### config.mk
export PLATFORM = asap7
export DESIGN_NAME = board_scan_ctrl
export DESIGN_NICKNAME = d
export VERILOG_FILES = /design/src/rtl/ttt_pkg.sv /design/src/rtl/ttt_line_check.sv /design/src/rtl/board_scan_ctrl.sv
export SDC_FILE = /design/constraint.sdc
export NUM_CORES = 1
export LEC_CHECK = 0
export BUFFER_PORTS_ARGS = -buffer_cell BUFx2_ASAP7_75t_R
export CORE_ASPECT_RATIO = 2
export CORE_MARGIN = 1.5
export CORE_UTILIZATION = 55
export CORNER = WC
export DETAILED_ROUTE_END_ITERATION = 8
export PLACE_DENSITY = 0.74
export SLEW_MARGIN = 30
export SYNTH_ARGS = -nofsm -noshare
export SYNTH_HDL_FRONTEND = slang
export SYNTH_SLANG_ARGS = --single-unit
### constraint.sdc
# times in ps, capacitances in fF
create_clock -name clk -period 1540 [get_ports clk]
set_input_delay 308 -clock clk [delete_from_list [all_inputs] [get_ports clk]]
set_output_delay 308 -clock clk [all_outputs]
set_load 3 [all_outputs]
### src/rtl/ttt_pkg.sv
// Shared definitions for the tic-tac-toe board scanner: cell encoding,
// board geometry, line-to-cell table and the scan controller state type.
package ttt_pkg;

   localparam logic [1:0] CELL_EMPTY = 2'd0;
   localparam logic [1:0] CELL_X     = 2'd1;
   localparam logic [1:0] CELL_O     = 2'd2;

   localparam int N_CELLS = 9;
   localparam int N_LINES = 8;

   // Rows, then columns, then the two diagonals; a lower index wins ties.
   localparam logic [3:0] LINE_TBL [N_LINES][3] = '{
      '{4'd0, 4'd1, 4'd2},
      '{4'd3, 4'd4, 4'd5},
      '{4'd6, 4'd7, 4'd8},
      '{4'd0, 4'd3, 4'd6},
      '{4'd1, 4'd4, 4'd7},
      '{4'd2, 4'd5, 4'd8},
      '{4'd0, 4'd4, 4'd8},
      '{4'd2, 4'd4, 4'd6}
   };

   typedef enum logic [1:0] {
      IDLE = 2'd0,
      SCAN = 2'd1,
      EVAL = 2'd2,
      DONE = 2'd3
   } state_t;

endpackage

### src/rtl/ttt_line_check.sv
// Combinational check of one three-cell line: hit when all three cells
// hold the same mark (X or O); owner is that mark, otherwise EMPTY.
module ttt_line_check import ttt_pkg::*; #(
   parameter int CELL_W = 8
) (
   input  logic [CELL_W-1:0] a,
   input  logic [CELL_W-1:0] b,
   input  logic [CELL_W-1:0] c,
   output logic              hit,
   output logic [1:0]        owner
);

   logic mark_s;

   // Line match and owner decode.
   always_comb begin
      mark_s = (a == CELL_W'(CELL_X)) || (a == CELL_W'(CELL_O));
      hit    = mark_s && (a == b) && (a == c);
      owner  = hit ? a[1:0] : CELL_EMPTY;
   end

endmodule

### src/rtl/board_scan_ctrl.sv
// Walks the 9:1 board mux, snapshots every cell and reports winner/draw/invalid.
// Optional BOARD_SCAN_LINE_REPORT_EN adds win_line_o, the winning line index.
module board_scan_ctrl #(
   parameter int CELL_W  = 8,
   parameter int N_CELLS = 9
) (
   input  logic              clk,
   input  logic              rst_n,
   input  logic              start_i,
   input  logic [CELL_W-1:0] mux_data_i,
`ifdef BOARD_SCAN_LINE_REPORT_EN
   output logic [2:0]        win_line_o,
`endif
   output logic [3:0]        sel_o,
   output logic              busy_o,
   output logic              done_o,
   output logic [1:0]        winner_o,
   output logic              draw_o,
   output logic              invalid_o
);
   import ttt_pkg::*;

   state_t            state_r;
   logic [CELL_W-1:0] cell_r [N_CELLS];

   logic [N_LINES-1:0] hit_s;
   logic [1:0]         owner_s [N_LINES];
   logic [1:0]         win_s;
   logic               full_s;
   logic               draw_s;
   logic               invalid_s;

   for (genvar g = 0; g < N_LINES; g++) begin : g_line
      ttt_line_check #(.CELL_W(CELL_W)) u_chk (
         .a     (cell_r[LINE_TBL[g][0]]),
         .b     (cell_r[LINE_TBL[g][1]]),
         .c     (cell_r[LINE_TBL[g][2]]),
         .hit   (hit_s[g]),
         .owner (owner_s[g])
      );
   end

   // Board evaluation over the snapshot; the descending loop lets the lowest winning line prevail.
   always_comb begin
      win_s     = 2'd0;
      full_s    = 1'b1;
      invalid_s = 1'b0;
      for (int l = N_LINES - 1; l >= 0; l--) begin
         win_s = hit_s[l] ? owner_s[l] : win_s;
      end
      for (int c = 0; c < N_CELLS; c++) begin
         full_s    = full_s & ((cell_r[c] == CELL_W'(CELL_X)) || (cell_r[c] == CELL_W'(CELL_O)));
         invalid_s = invalid_s | (cell_r[c] > CELL_W'(CELL_O));
      end
      draw_s = full_s && (win_s == 2'd0);
   end

`ifdef BOARD_SCAN_LINE_REPORT_EN
   logic [2:0] line_s;

   // Index of the lowest winning line, zero when nobody wins.
   always_comb begin
      line_s = 3'd0;
      for (int l = N_LINES - 1; l >= 0; l--) begin
         line_s = hit_s[l] ? 3'(l) : line_s;
      end
   end
`endif

   // Scan sequencer: select stepping, snapshot capture and result registers.
   always_ff @(posedge clk or negedge rst_n) begin
      if (!rst_n) begin
         state_r   <= IDLE;
         sel_o     <= 4'd0;
         busy_o    <= 1'b0;
         done_o    <= 1'b0;
         winner_o  <= 2'd0;
         draw_o    <= 1'b0;
         invalid_o <= 1'b0;
`ifdef BOARD_SCAN_LINE_REPORT_EN
         win_line_o <= 3'd0;
`endif
         for (int i = 0; i < N_CELLS; i++) begin
            cell_r[i] <= '0;
         end
      end else begin
         case (state_r)
            IDLE: begin
               sel_o  <= 4'd0;
               done_o <= 1'b0;
               if (start_i) begin
                  state_r   <= SCAN;
                  busy_o    <= 1'b1;
                  winner_o  <= 2'd0;
                  draw_o    <= 1'b0;
                  invalid_o <= 1'b0;
`ifdef BOARD_SCAN_LINE_REPORT_EN
                  win_line_o <= 3'd0;
`endif
               end
            end
            SCAN: begin
               for (int i = 0; i < N_CELLS; i++) begin
                  if (sel_o == 4'(i)) begin
                     cell_r[i] <= mux_data_i;
                  end
               end
               if (sel_o == 4'(N_CELLS - 1)) begin
                  state_r <= EVAL;
                  sel_o   <= 4'd0;
               end else begin
                  sel_o <= sel_o + 4'd1;
               end
            end
            EVAL: begin
               state_r   <= DONE;
               busy_o    <= 1'b0;
               done_o    <= 1'b1;
               winner_o  <= win_s;
               draw_o    <= draw_s;
               invalid_o <= invalid_s;
`ifdef BOARD_SCAN_LINE_REPORT_EN
               win_line_o <= line_s;
`endif
            end
            DONE: begin
               state_r <= IDLE;
               done_o  <= 1'b0;
            end
            default: begin
               state_r <= IDLE;
               sel_o   <= 4'd0;
               busy_o  <= 1'b0;
               done_o  <= 1'b0;
            end
         endcase
      end
   end

endmodule

==> results of run 1 <==
## state kept, by name, summed over array words and instances (netlist names)
name	cells
cell_r	72
winner_o	2
invalid_o	1
draw_o	1
state_r	2
busy_o	1
sel_o	4
done_o	1
## power breakdown
part	internal (mW)	total, mW	switching (mW)	leakage [nW]
Combinational	0.106	0.174	0.0673	606
Sequential	0.0844	0.152	0.0674	201
Clock	0.0141	0.0323	0.0182	29.7
Total	0.204	0.358	0.153	836
## metrics by stage
step                      setup WS, ps  total power [mW]
final                              888             0.358
after global routing               874             0.367
after CTS                          889             0.353
after detailed placement           935             0.322
after global placement             940             0.315
after floorplan                    985             0.308
## critical path, delay by kind of cell (launching register included)
family	cells	cell delay (ps)
flip-flops	1	137
buffers and inverters	2	109
## cells in the final DEF, fill, tap and decap left out, types with 2 or more instances in the layout
| cell type | count |
|---|---|
| OR5x1 | 5 |
| AOI22x1 | 2 |
| NOR2x1 | 43 |
| AND2x2 | 5 |
| AND4x1 | 21 |
| AO221x1 | 4 |
| BUFx10 | 2 |
| TIEHIx1 | 84 |
| AOI211x1 | 3 |
| BUFx6f | 3 |
| OA22x2 | 5 |
| NAND2x1 | 57 |
| BUFx4f | 6 |
| AND5x1 | 5 |
| OA211x2 | 4 |
| BUFx3 | 6 |
| OR4x2 | 4 |
| INVx1 | 37 |
| XNOR2x2 | 14 |
| BUFx2 | 21 |
| OA21x2 | 58 |
| INVx3 | 2 |
| XOR2x2 | 32 |
| BUFx4 | 10 |
| NOR3x1 | 5 |
| OR3x1 | 35 |
| OR2x2 | 3 |
| OAI22x1 | 2 |
| OR4x1 | 5 |
| AND3x1 | 27 |
| DFFASRHQNx1 | 84 |
| AO222x2 | 4 |
| OAI21x1 | 4 |
| NAND3x1 | 22 |
| AO21x1 | 53 |
| AO22x1 | 6 |
| AOI21x1 | 5 |
## cells by family after synthesis
| logic type | Yosys count |
|---|---|
| and+or+nand+nor | 243 |
| xor gates and xnor gates | 46 |
| buffers and inverters | 113 |
| other | 1 |
| DFF | 84 |
| AOI/OAI and AO/OA | 153 |
## layout make-up
type | count | area [µm²]
Tie cell | 84 | 3.67
Sequential cell | 84 | 31.8
Fill cell | 811 | 65.1
Clock inverter | 4 | 0.554
Timing Repair Buffer | 36 | 3.22
Tap cell | 132 | 3.85
Inverter | 37 | 1.62
Clock buffer | 12 | 1.40
Multi-Input combinational cell | 442 | 48.4
## worst max-delay path by stage
stage                                   end  cells after the start
floorplan           winner_o[1]$_DFFE_PN0P_                      9
global placement    winner_o[1]$_DFFE_PN0P_                      8
detailed placement  winner_o[0]$_DFFE_PN0P_                      8
CTS                                sel_o[0]                      2
global route                       sel_o[0]                      2
finish                             sel_o[0]                      2
## layer usage
metal  GRT usage  vias up  part of all wire  routed length, µm
M5        0.0598        4             0.082                178
M1             -     2219                 -                  -
M3         0.243      502              0.56               1210
M2         0.181     3510              0.28                602
M7       0.00249        -            0.0028                  6
M4        0.0191      112             0.081                176
M6             0        2           0.00046                  1
==> summary.md, run 1 <==
| Metric | Value |
|---|---|
| Status | finished clean |
| Final GP Congestion | 0.698 |
| Post-synthesis adder-cell area fraction | 0 |
| Yosys reg bits | 84 |
| Cell with the most instances after synthesis | DFFASRHQNx1 |
| Vias in the first global route | 5805 |
| Final instance area | 94.6 µm² |
| Mapped Avg Cell Area | 0.139 µm² |
| Xor-xnor portion of the synthesized cell area | 0.0830 |
| Die H | 21.0 µm |
| GRT overflow | 0 |
| Via count | 6349 |
| Final Cycle Share | 0.423 |
| Max Clock Freq | 1.53 GHz |
| Req. time, crit path | 1232 ps |
| MaxCap Viol Count | 0 |
| Hold Buf Count CTS | 0 |
| Slowest CP cell | DFFASRHQNx1 |
| Critical Path AT | 344 ps |
| Clock-pin slew on the worst setup and hold paths | 39 ps |
| Setup crit end kind | output port |
| DP Cell Count | 813 |
| Final antenna-violating net count | 0 |
| Share of flip-flops with an asynchronous set or reset | 1.00 |
| DR WL/cell | 2.61 µm |
| Slew Limit Fails | 0 |
| Mapped cell area | 88.9 µm² |
| Maximum vdd drop | 0.968 mV |
| Non-Filler Instances | 831 |
| CTS resizes | 0 |
| CTS sink cnt | 84 |
| Slew @ Worst Pin | 197 ps |
| RSZ-0062 raised after global routing | false |
| Worst-skew pair later-pin latency | 97 ps |
| Remaining DRCs | 0 |
| # Post-CTS Setup Buffers | 0 |
| CTS buffer count | 9 |
| All-Layer GR Usage | 0.104 |
| Area of placed instances | 92.4 µm² |
| Cell taking the most area after synthesis | DFFASRHQNx1 |
| Reg2reg path depth | 8 |
| Initial Util | 0.556 |
| Cell Rows | 66 |
| Die W | 12.0 µm |
| Setup TNS | 0 ps |
| R2r endpoint | winner_o[1]$_DFFE_PN0P_ |
| Max Root-Sink Buffers | 2 |
| Critical path launch point type | register |
| Post-DP HPWL | 1720 µm |
| Leakage power | 836 nW |
| Pwr Density | 3780 mW/mm² |
| Clock skew | 6.94 ps |
| Final core occ | 0.592 |
| DR iter-0 viols | 184 |
| Clock Tree Root | BUFx4 |
| Post-synth top area share | 0.358 |
| Core area | 160 µm² |
| Die Footprint | 252 µm² |
| Top FF cell, synth | DFFASRHQNx1 |
| H-Tree Depth | 3 |
| WHS Path Cells | 1 |
| Final hold vios | 0 |
| IO buf count | 20 |
| Reg-to-reg startpoint | cell_r[65]$_DFFE_PN0P_ |
| Via density | 7.64 |
| Synth area leaders | DFFASRHQNx1 (36%), OA21x2 (6.7%), XOR2x2 (5.8%) |
| Synth Warn # | 1 |
| Share of cells above drive strength 1 | 0.270 |
| Hold Crit Class | register to register |
| Hold endpoint | invalid_o$_DFFE_PN0P_ |
| # IOs | 21 |
| Final hold slack | 83.9 ps |
| Synth cell types | 47 |
| Total Nets Final | 705 |
| Sequential fraction of the synthesis area | 0.358 |
| Min cycle time layout | 652 ps |
| Final setup fails | 0 |
| CP peak stage delay | 137 ps |
| CTS tree | built |
| Maximum number of pins on one net before global-route repair | 50 |
| P&R area growth vs syn | 6.43% |
| Critical Path, Cell by Cell | INVx1 -> BUFx2 |
| Final wirelength | 2170 µm |
| Worst setup startpoint | sel_o[0]$_DFFE_PN0P_ |
| Compound-Gate Fraction of Synth Area | 0.186 |
| Max-slew headroom | 0.386 |
| Drt first pass iters | 4 |
| R2R setup slack | 926 ps |
| Largest family of logic cells by synthesized area | simple AND/OR/NAND/NOR gates |
| Cells after Synth | 640 |
| First-pass GRT wire length | 3260 µm |
| Crit path max fanout | 8 |
| WS Path Type | register to output port |
| Commonest cells in the netlist | DFFASRHQNx1 (84), OA21x2 (58), NAND2x1 (57) |
| Simple logic cell fraction of the synthesized area | 0.276 |
| Critical hold path startpoint | invalid_o$_DFFE_PN0P_ |
| # diodes | 0 |
(Power assumes the default switching activity.)
==> run 2: changes to the inputs <==
PLACE_DENSITY = 0.77   (was 0.74)
clock period = 553 ps   (was 1540 ps; I/O delays follow)
==> run 2 against run 1 <==
  * The flow now finishes with violations (setup timing)
  * Sequential power is 120% higher
  * Setup slack worse by 900 ps
  * Critical endpoint is now winner_o[1]$_DFFE_PN0P_
  * Global-route usage increased by 0.96 points
  * Largest cell class unchanged
  * Core utilization rose by 6.1 points
  * Combinational power grew to 4.0 times the previous value
  * Critical path type is now register to register
==> summary.md, run 2 (same netlist as run 1, synthesis figures left out) <==
| Metric | Value |
|---|---|
| Status | finished, violations left |
| Failing checks | setup timing |
| Fill count | 817 |
| Clock-pin slew on the worst setup and hold paths | 43 ps |
| Via density | 7.32 |
| GRT overflow | 0 |
| Final Cycle Share | 1.02 |
| IO buf count | 20 |
| Critical Path, Cell by Cell | BUFx6f -> OR3x1 -> AO22x1 -> OR5x1 -> BUFx3 -> OA211x2 -> AO221x1 -> AOI211x1 -> AO21x2 |
| Sw frac | 0.415 |
| All-Layer GR Usage | 0.114 |
| Setup TNS | -15.4 ps |
| Final hold slack | 23.8 ps |
| Maximum number of pins on one net before global-route repair | 36 |
| GRT M2 Usage | 0.183 |
| Core area | 160 µm² |
| Maximum vdd drop | 2.66 mV |
| Clock Tree Root | BUFx4 |
| CTS tree | built |
| Cell-internal power | 651 µW |
| CTS buffer count | 9 |
| Critical Path AT | 635 ps |
| Slowest CP cell | DFFASRHQNx1 |
| Net Switching | 463 µW |
| R2r endpoint | winner_o[1]$_DFFE_PN0P_ |
| Clock skew | 6.99 ps |
| Min cycle time layout | 563 ps |
| Req. time, crit path | 625 ps |
| Buf/Inv on CP | 2 |
| Final GP Congestion | 0.763 |
| Via count | 6951 |
| Worst setup margin | -10.2 ps |
| Grt M4 use | 0.0227 |
| Sequential power share | 0.296 |
| Critical path launch point type | register |
| MaxCap Viol Count | 0 |
| Pwr Density | 10700 mW/mm² |
| WS Path Type | register to register |
| Worst-skew pair later-pin latency | 97 ps |
| Initial Util | 0.556 |
| Clock Power Share | 0.085 |
| R2R setup slack | -10 ps |
| Reg-to-reg startpoint | cell_r[67]$_DFFE_PN0P_ |
| Busiest grt layer | M3 |
| Die H | 21.0 µm |
| P&R area growth vs syn | 17.5% |
| Post-DP HPWL | 1940 µm |
| Final antenna-violating net count | 0 |
| Die Footprint | 252 µm² |
| Final hold vios | 0 |
| Cell Rows | 66 |
| Worst slack at placement | -9.66 ps |
| Slew Limit Fails | 0 |
| Commonest cells after routing, fill and taps aside | BUFx2 (120), DFFASRHQNx1 (84), TIEHIx1 (84), OA21x2 (58), NAND2x1 (57) |
| Drt first pass iters | 4 |
| Vias in the first global route | 6455 |
| First-pass GRT wire length | 3510 µm |
| Setup crit end kind | register |
| Die W | 12.0 µm |
| Slew @ Worst Pin | 166 ps |
| H-Tree Depth | 3 |
| CP peak stage delay | 118 ps |
| # diodes | 0 |
| Remaining DRCs | 0 |
| Top reg by flops | cell_r |
| Final setup fails | 3 |
| Hold Buf Count CTS | 0 |
| Most common cell after layout, fill and taps aside | BUFx2 |
| Max Clock Freq | 1.78 GHz |
| Hold Crit Class | input port to asynchronous set/reset pin |
| Max reg flops | 72 |
| Combinational power share | 0.619 |
| Leakage power | 984 nW |
| DR WL/cell | 2.52 µm |
| Final wirelength | 2390 µm |
| RSZ-0062 raised after global routing | true |
| DR iter-0 viols | 184 |
| # IOs | 21 |
| Max-slew headroom | 0.480 |
| Share of cells above drive strength 1 | 0.378 |
| Levels on crit path | 9 |
| Reg2reg path depth | 9 |
| Worst path top cell family by delay | compound AO/OA/AOI/OAI gates |
| Crit path max fanout | 8 |
| Largest regs | cell_r x72, sel_o x4 |
| CTS sink cnt | 84 |
| Total Nets Final | 823 |
| M3 usage | 0.263 |
| Max Root-Sink Buffers | 2 |
## run 2: per-layer routing
layer	part of all wire	wire [µm]
M6	0.0013	3
M5	0.10	238
M7	0.011	27
M3	0.55	1300
M2	0.26	621
M4	0.082	195
## run 2: how the worst max path moves through the flow
stage	startpoint	end	slack [ps]
after floorplan	cell_r[66]$_DFFE_PN0P_	winner_o[1]$_DFFE_PN0P_	6
after global placement	cell_r[6]$_DFFE_PN0P_	winner_o[1]$_DFFE_PN0P_	-3
after detailed placement	cell_r[6]$_DFFE_PN0P_	winner_o[1]$_DFFE_PN0P_	-10
after CTS	cell_r[16]$_DFFE_PN0P_	winner_o[1]$_DFFE_PN0P_	-6
after global routing	cell_r[38]$_DFFE_PN0P_	winner_o[1]$_DFFE_PN0P_	-19
final	cell_r[67]$_DFFE_PN0P_	winner_o[1]$_DFFE_PN0P_	-10
## run 2: what timing repair did
item | CTS | global route
endpoints found under the hold margin | 0 | 0
gates resized for setup | 0 | 9
setup buffers | 5 | 14
setup endpoints to repair | 3 | 3
pin swaps | 5 | 5
## run 2: power by group through the flow
| stage | logic [mW] | clock network, mW | registers, mW |
|---|---|---|---|
| after detailed placement | 0.647 | 0 | 0.339 |
| after global placement | 0.632 | 0 | 0.337 |
| after floorplan | 0.573 | 0 | 0.283 |
| after global routing | 0.709 | 0.100 | 0.333 |
| final | 0.691 | 0.0953 | 0.330 |
| after CTS | 0.662 | 0.0952 | 0.330 |
## run 2: layout make-up
| cell class | instances | area [µm²] | area share |
|---|---|---|---|
| Sequential cell | 84 | 31.8 | 0.305 |
| Clock inverter | 3 | 0.496 | 0.00475 |
| Tap cell | 132 | 3.85 | 0.0369 |
| Tie cell | 84 | 3.67 | 0.0352 |
| Inverter | 37 | 1.63 | 0.0156 |
| Multi-Input combinational cell | 442 | 48.6 | 0.466 |
| Timing Repair Buffer | 154 | 12.7 | 0.122 |
| Clock buffer | 13 | 1.60 | 0.0154 |
## run 2: through the flow
step / cells / util / power (mW) / area [µm²]
after floorplan: 723 / - / 0.857 / 92.5
after global placement: 906 / 0.623 / 0.969 / 99.5
after detailed placement: 914 / 0.629 / 0.986 / 100
after CTS: 935 / 0.645 / 1.09 / 103
after global routing: 949 / 0.654 / 1.14 / 104
final: 949 / 0.654 / 1.12 / 104
## run 2: worst register-to-register path, delay by kind of cell (launching register included)
| family | cells | stage delay (ps) |
|---|---|---|
| and+or+nand+nor | 2 | 128 |
| buffers and inverters | 2 | 83 |
| AOI/OAI and AO/OA | 5 | 209 |
| DFF | 1 | 118 |
==> run 3: changes to the inputs <==
GPL_TIMING_DRIVEN = 1   (was unset)
PLACE_DENSITY = 0.74   (was 0.77)
clock period = 654 ps   (was 553 ps; I/O delays follow)
==> run 3 against run 2 <==
  * The run now ends clean
  * Combinational power decreased by 34%
  * Critical path depth did not move
  * Global-route usage down 0.68 points
  * Maximum frequency decreased by 6.1%
  * Routed wire length decreased by 6.5%
  * Via count is 6.7% lower
  * Setup slack improved by 64 ps
  * Total power is 23% lower
  * Final cell count shrank 9.2%
  * Die area is the same
  * Largest cell class unchanged
  * Highest routed layer is now M5
==> summary.md, run 3 (same netlist as run 1, synthesis figures left out) <==
| Metric | Value |
|---|---|
| Worst path top cell family by delay | compound AO/OA/AOI/OAI gates |
| Buf/Inv on CP | 1 |
| CP peak stage delay | 126 ps |
| GRT overflow | 0 |
| Die W | 12.0 µm |
| All-Layer GR Usage | 0.107 |
| Total Nets Final | 736 |
| Critical Path, Cell by Cell | BUFx2 -> NAND3x1 -> AO22x1 -> OR5x1 -> OR4x1 -> OA211x2 -> AO221x1 -> AOI211x1 -> AO21x2 |
| Via count | 6484 |
| Slew Limit Fails | 0 |
| Largest regs | cell_r x72, sel_o x4 |
| # IOs | 21 |
| Area of the multi-input gates | 48.4 µm² |
| Drt first pass iters | 4 |
| MaxCap Viol Count | 0 |
| IO buf count | 20 |
| Sw frac | 0.429 |
| CTS buffer count | 9 |
| Max reg flops | 72 |
| WS Path Type | register to register |
| CTS tree | built |
| Cell Rows | 66 |
| P&R area growth vs syn | 8.58% |
| Leakage power | 857 nW |
| Post-DP HPWL | 1830 µm |
| Final wirelength | 2240 µm |
| DR iter-0 viols | 230 |
| Req. time, crit path | 724 ps |
| Max Clock Freq | 1.67 GHz |
| Final core occ | 0.604 |
| Top reg by flops | cell_r |
| Net Switching | 370 µW |
| Slew @ Worst Pin | 168 ps |
| Die H | 21.0 µm |
| Commonest cells after routing, fill and taps aside | DFFASRHQNx1 (84), TIEHIx1 (84), OA21x2 (58), NAND2x1 (57), BUFx2 (55) |
| Cell-internal power | 492 µW |
| Clock-pin slew on the worst setup and hold paths | 42 ps |
| Pwr Density | 8930 mW/mm² |
| CTS resizes | 0 |
| H-Tree Depth | 3 |
| Area of placed instances | 94.8 µm² |
| Share of cells above drive strength 1 | 0.301 |
| RSZ-0062 raised after global routing | false |
| Worst-skew pair later-pin latency | 99 ps |
| Combinational power share | 0.533 |
| Fill count | 903 |
| Remaining DRCs | 0 |
| Final hold vios | 0 |
| Slowest CP cell | DFFASRHQNx1 |
| Status | finished clean |
| # Post-CTS Setup Buffers | 0 |
| Setup TNS | 0 ps |
| Maximum vdd drop | 2.05 mV |
| Min cycle time layout | 600 ps |
| # diodes | 0 |
| Critical path launch point type | register |
| Die Footprint | 252 µm² |
| CTS sink cnt | 84 |
| Hold Buf Count CTS | 0 |
| Hold Crit Class | input port to asynchronous set/reset pin |
| Max-slew headroom | 0.474 |
| Core area | 160 µm² |
| Final Cycle Share | 0.917 |
| Crit path max fanout | 5 |
| Clock skew | 7.90 ps |
| Sequential power share | 0.380 |
| Maximum number of pins on one net before global-route repair | 56 |
| Setup crit end kind | register |
| Max Root-Sink Buffers | 2 |
| Final instance area | 96.5 µm² |
| Clock Power Share | 0.087 |
| Vias in the first global route | 5900 |
| Seq. cell area | 31.8 µm² |
| First-pass GRT wire length | 3300 µm |
| Clock Tree Root | BUFx4 |
| DR WL/cell | 2.59 µm |
| Final GP Congestion | 0.697 |
| Via density | 7.52 |
| Final setup fails | 0 |
| Final antenna-violating net count | 0 |
| Initial Util | 0.556 |
| Critical Path AT | 670 ps |
[run 3: cell types whose count changed in the layout (fill, tap and decap cells not counted), sizes merged]
cell	previous run	this run
BUF	167	79
CKINVDC	1	0
INV	39	41
[run 3: worst reg2reg max path, delay by kind of cell (launching register included)]
kind,cells,stage delay [ps]
compound gates,5,212
simple gates,3,172
flops,1,126
buf+inv,1,61
[run 3: through the flow]
stage | total power, mW | cells | setup slack [ps] | hold WS, ps
after detailed placement | 0.780 | 846 | 69.4 | 84.8
after global routing | 0.884 | 862 | 45.1 | 36.6
after global placement | 0.768 | 837 | 78.1 | 83.6
final | 0.862 | 862 | 54.1 | 38.8
after floorplan | 0.725 | 723 | 98.8 | 80.1
after CTS | 0.854 | 862 | 61.4 | 41.4
[run 3: path summary, 6_finish.rpt]
path                                   startpoint                       to  slack (ps)  cells after the start
max in group asynchronous                   rst_n   cell_r[59]$_DFFE_PN0P_         461                      2
min in group clk                    mux_data_i[5]   cell_r[21]$_DFFE_PN0P_          75                      2
max                        cell_r[70]$_DFFE_PN0P_  winner_o[1]$_DFFE_PN0P_          54                      9
min                                         rst_n   cell_r[25]$_DFFE_PN0P_          39                      1
min reg2reg                 invalid_o$_DFFE_PN0P_    invalid_o$_DFFE_PN0P_          83                      1
max reg2reg                cell_r[70]$_DFFE_PN0P_  winner_o[1]$_DFFE_PN0P_          54                      9
[run 3: cell type report]
class | instances | area share
multi-input cells | 442 | 0.502
clock inverters | 4 | 0.00393
clock buffers | 12 | 0.0142
tie cells | 84 | 0.0381
repair buffers | 67 | 0.0553
well taps | 132 | 0.0399
inverters | 37 | 0.0168
flip-flops and latches | 84 | 0.330
[run 3: routing by layer]
metal | global-route usage | vias up | wire length (µm)
M1 | - | 2281 | -
M2 | 0.178 | 3613 | 605
M3 | 0.247 | 484 | 1230
M4 | 0.0205 | 106 | 176
M5 | 0.0747 | 0 | 218
M6 | 0 | 0 | 0
M7 | 0 | - | 0
[run 3: power groups by stage]
| stage | sequential [mW] | clock [mW] | combinational (mW) |
|---|---|---|---|
| after CTS | 0.325 | 0.0749 | 0.454 |
| final | 0.328 | 0.0752 | 0.459 |
| after floorplan | 0.240 | 0 | 0.485 |
| after detailed placement | 0.329 | 0 | 0.451 |
| after global routing | 0.332 | 0.0780 | 0.474 |
| after global placement | 0.327 | 0 | 0.441 |
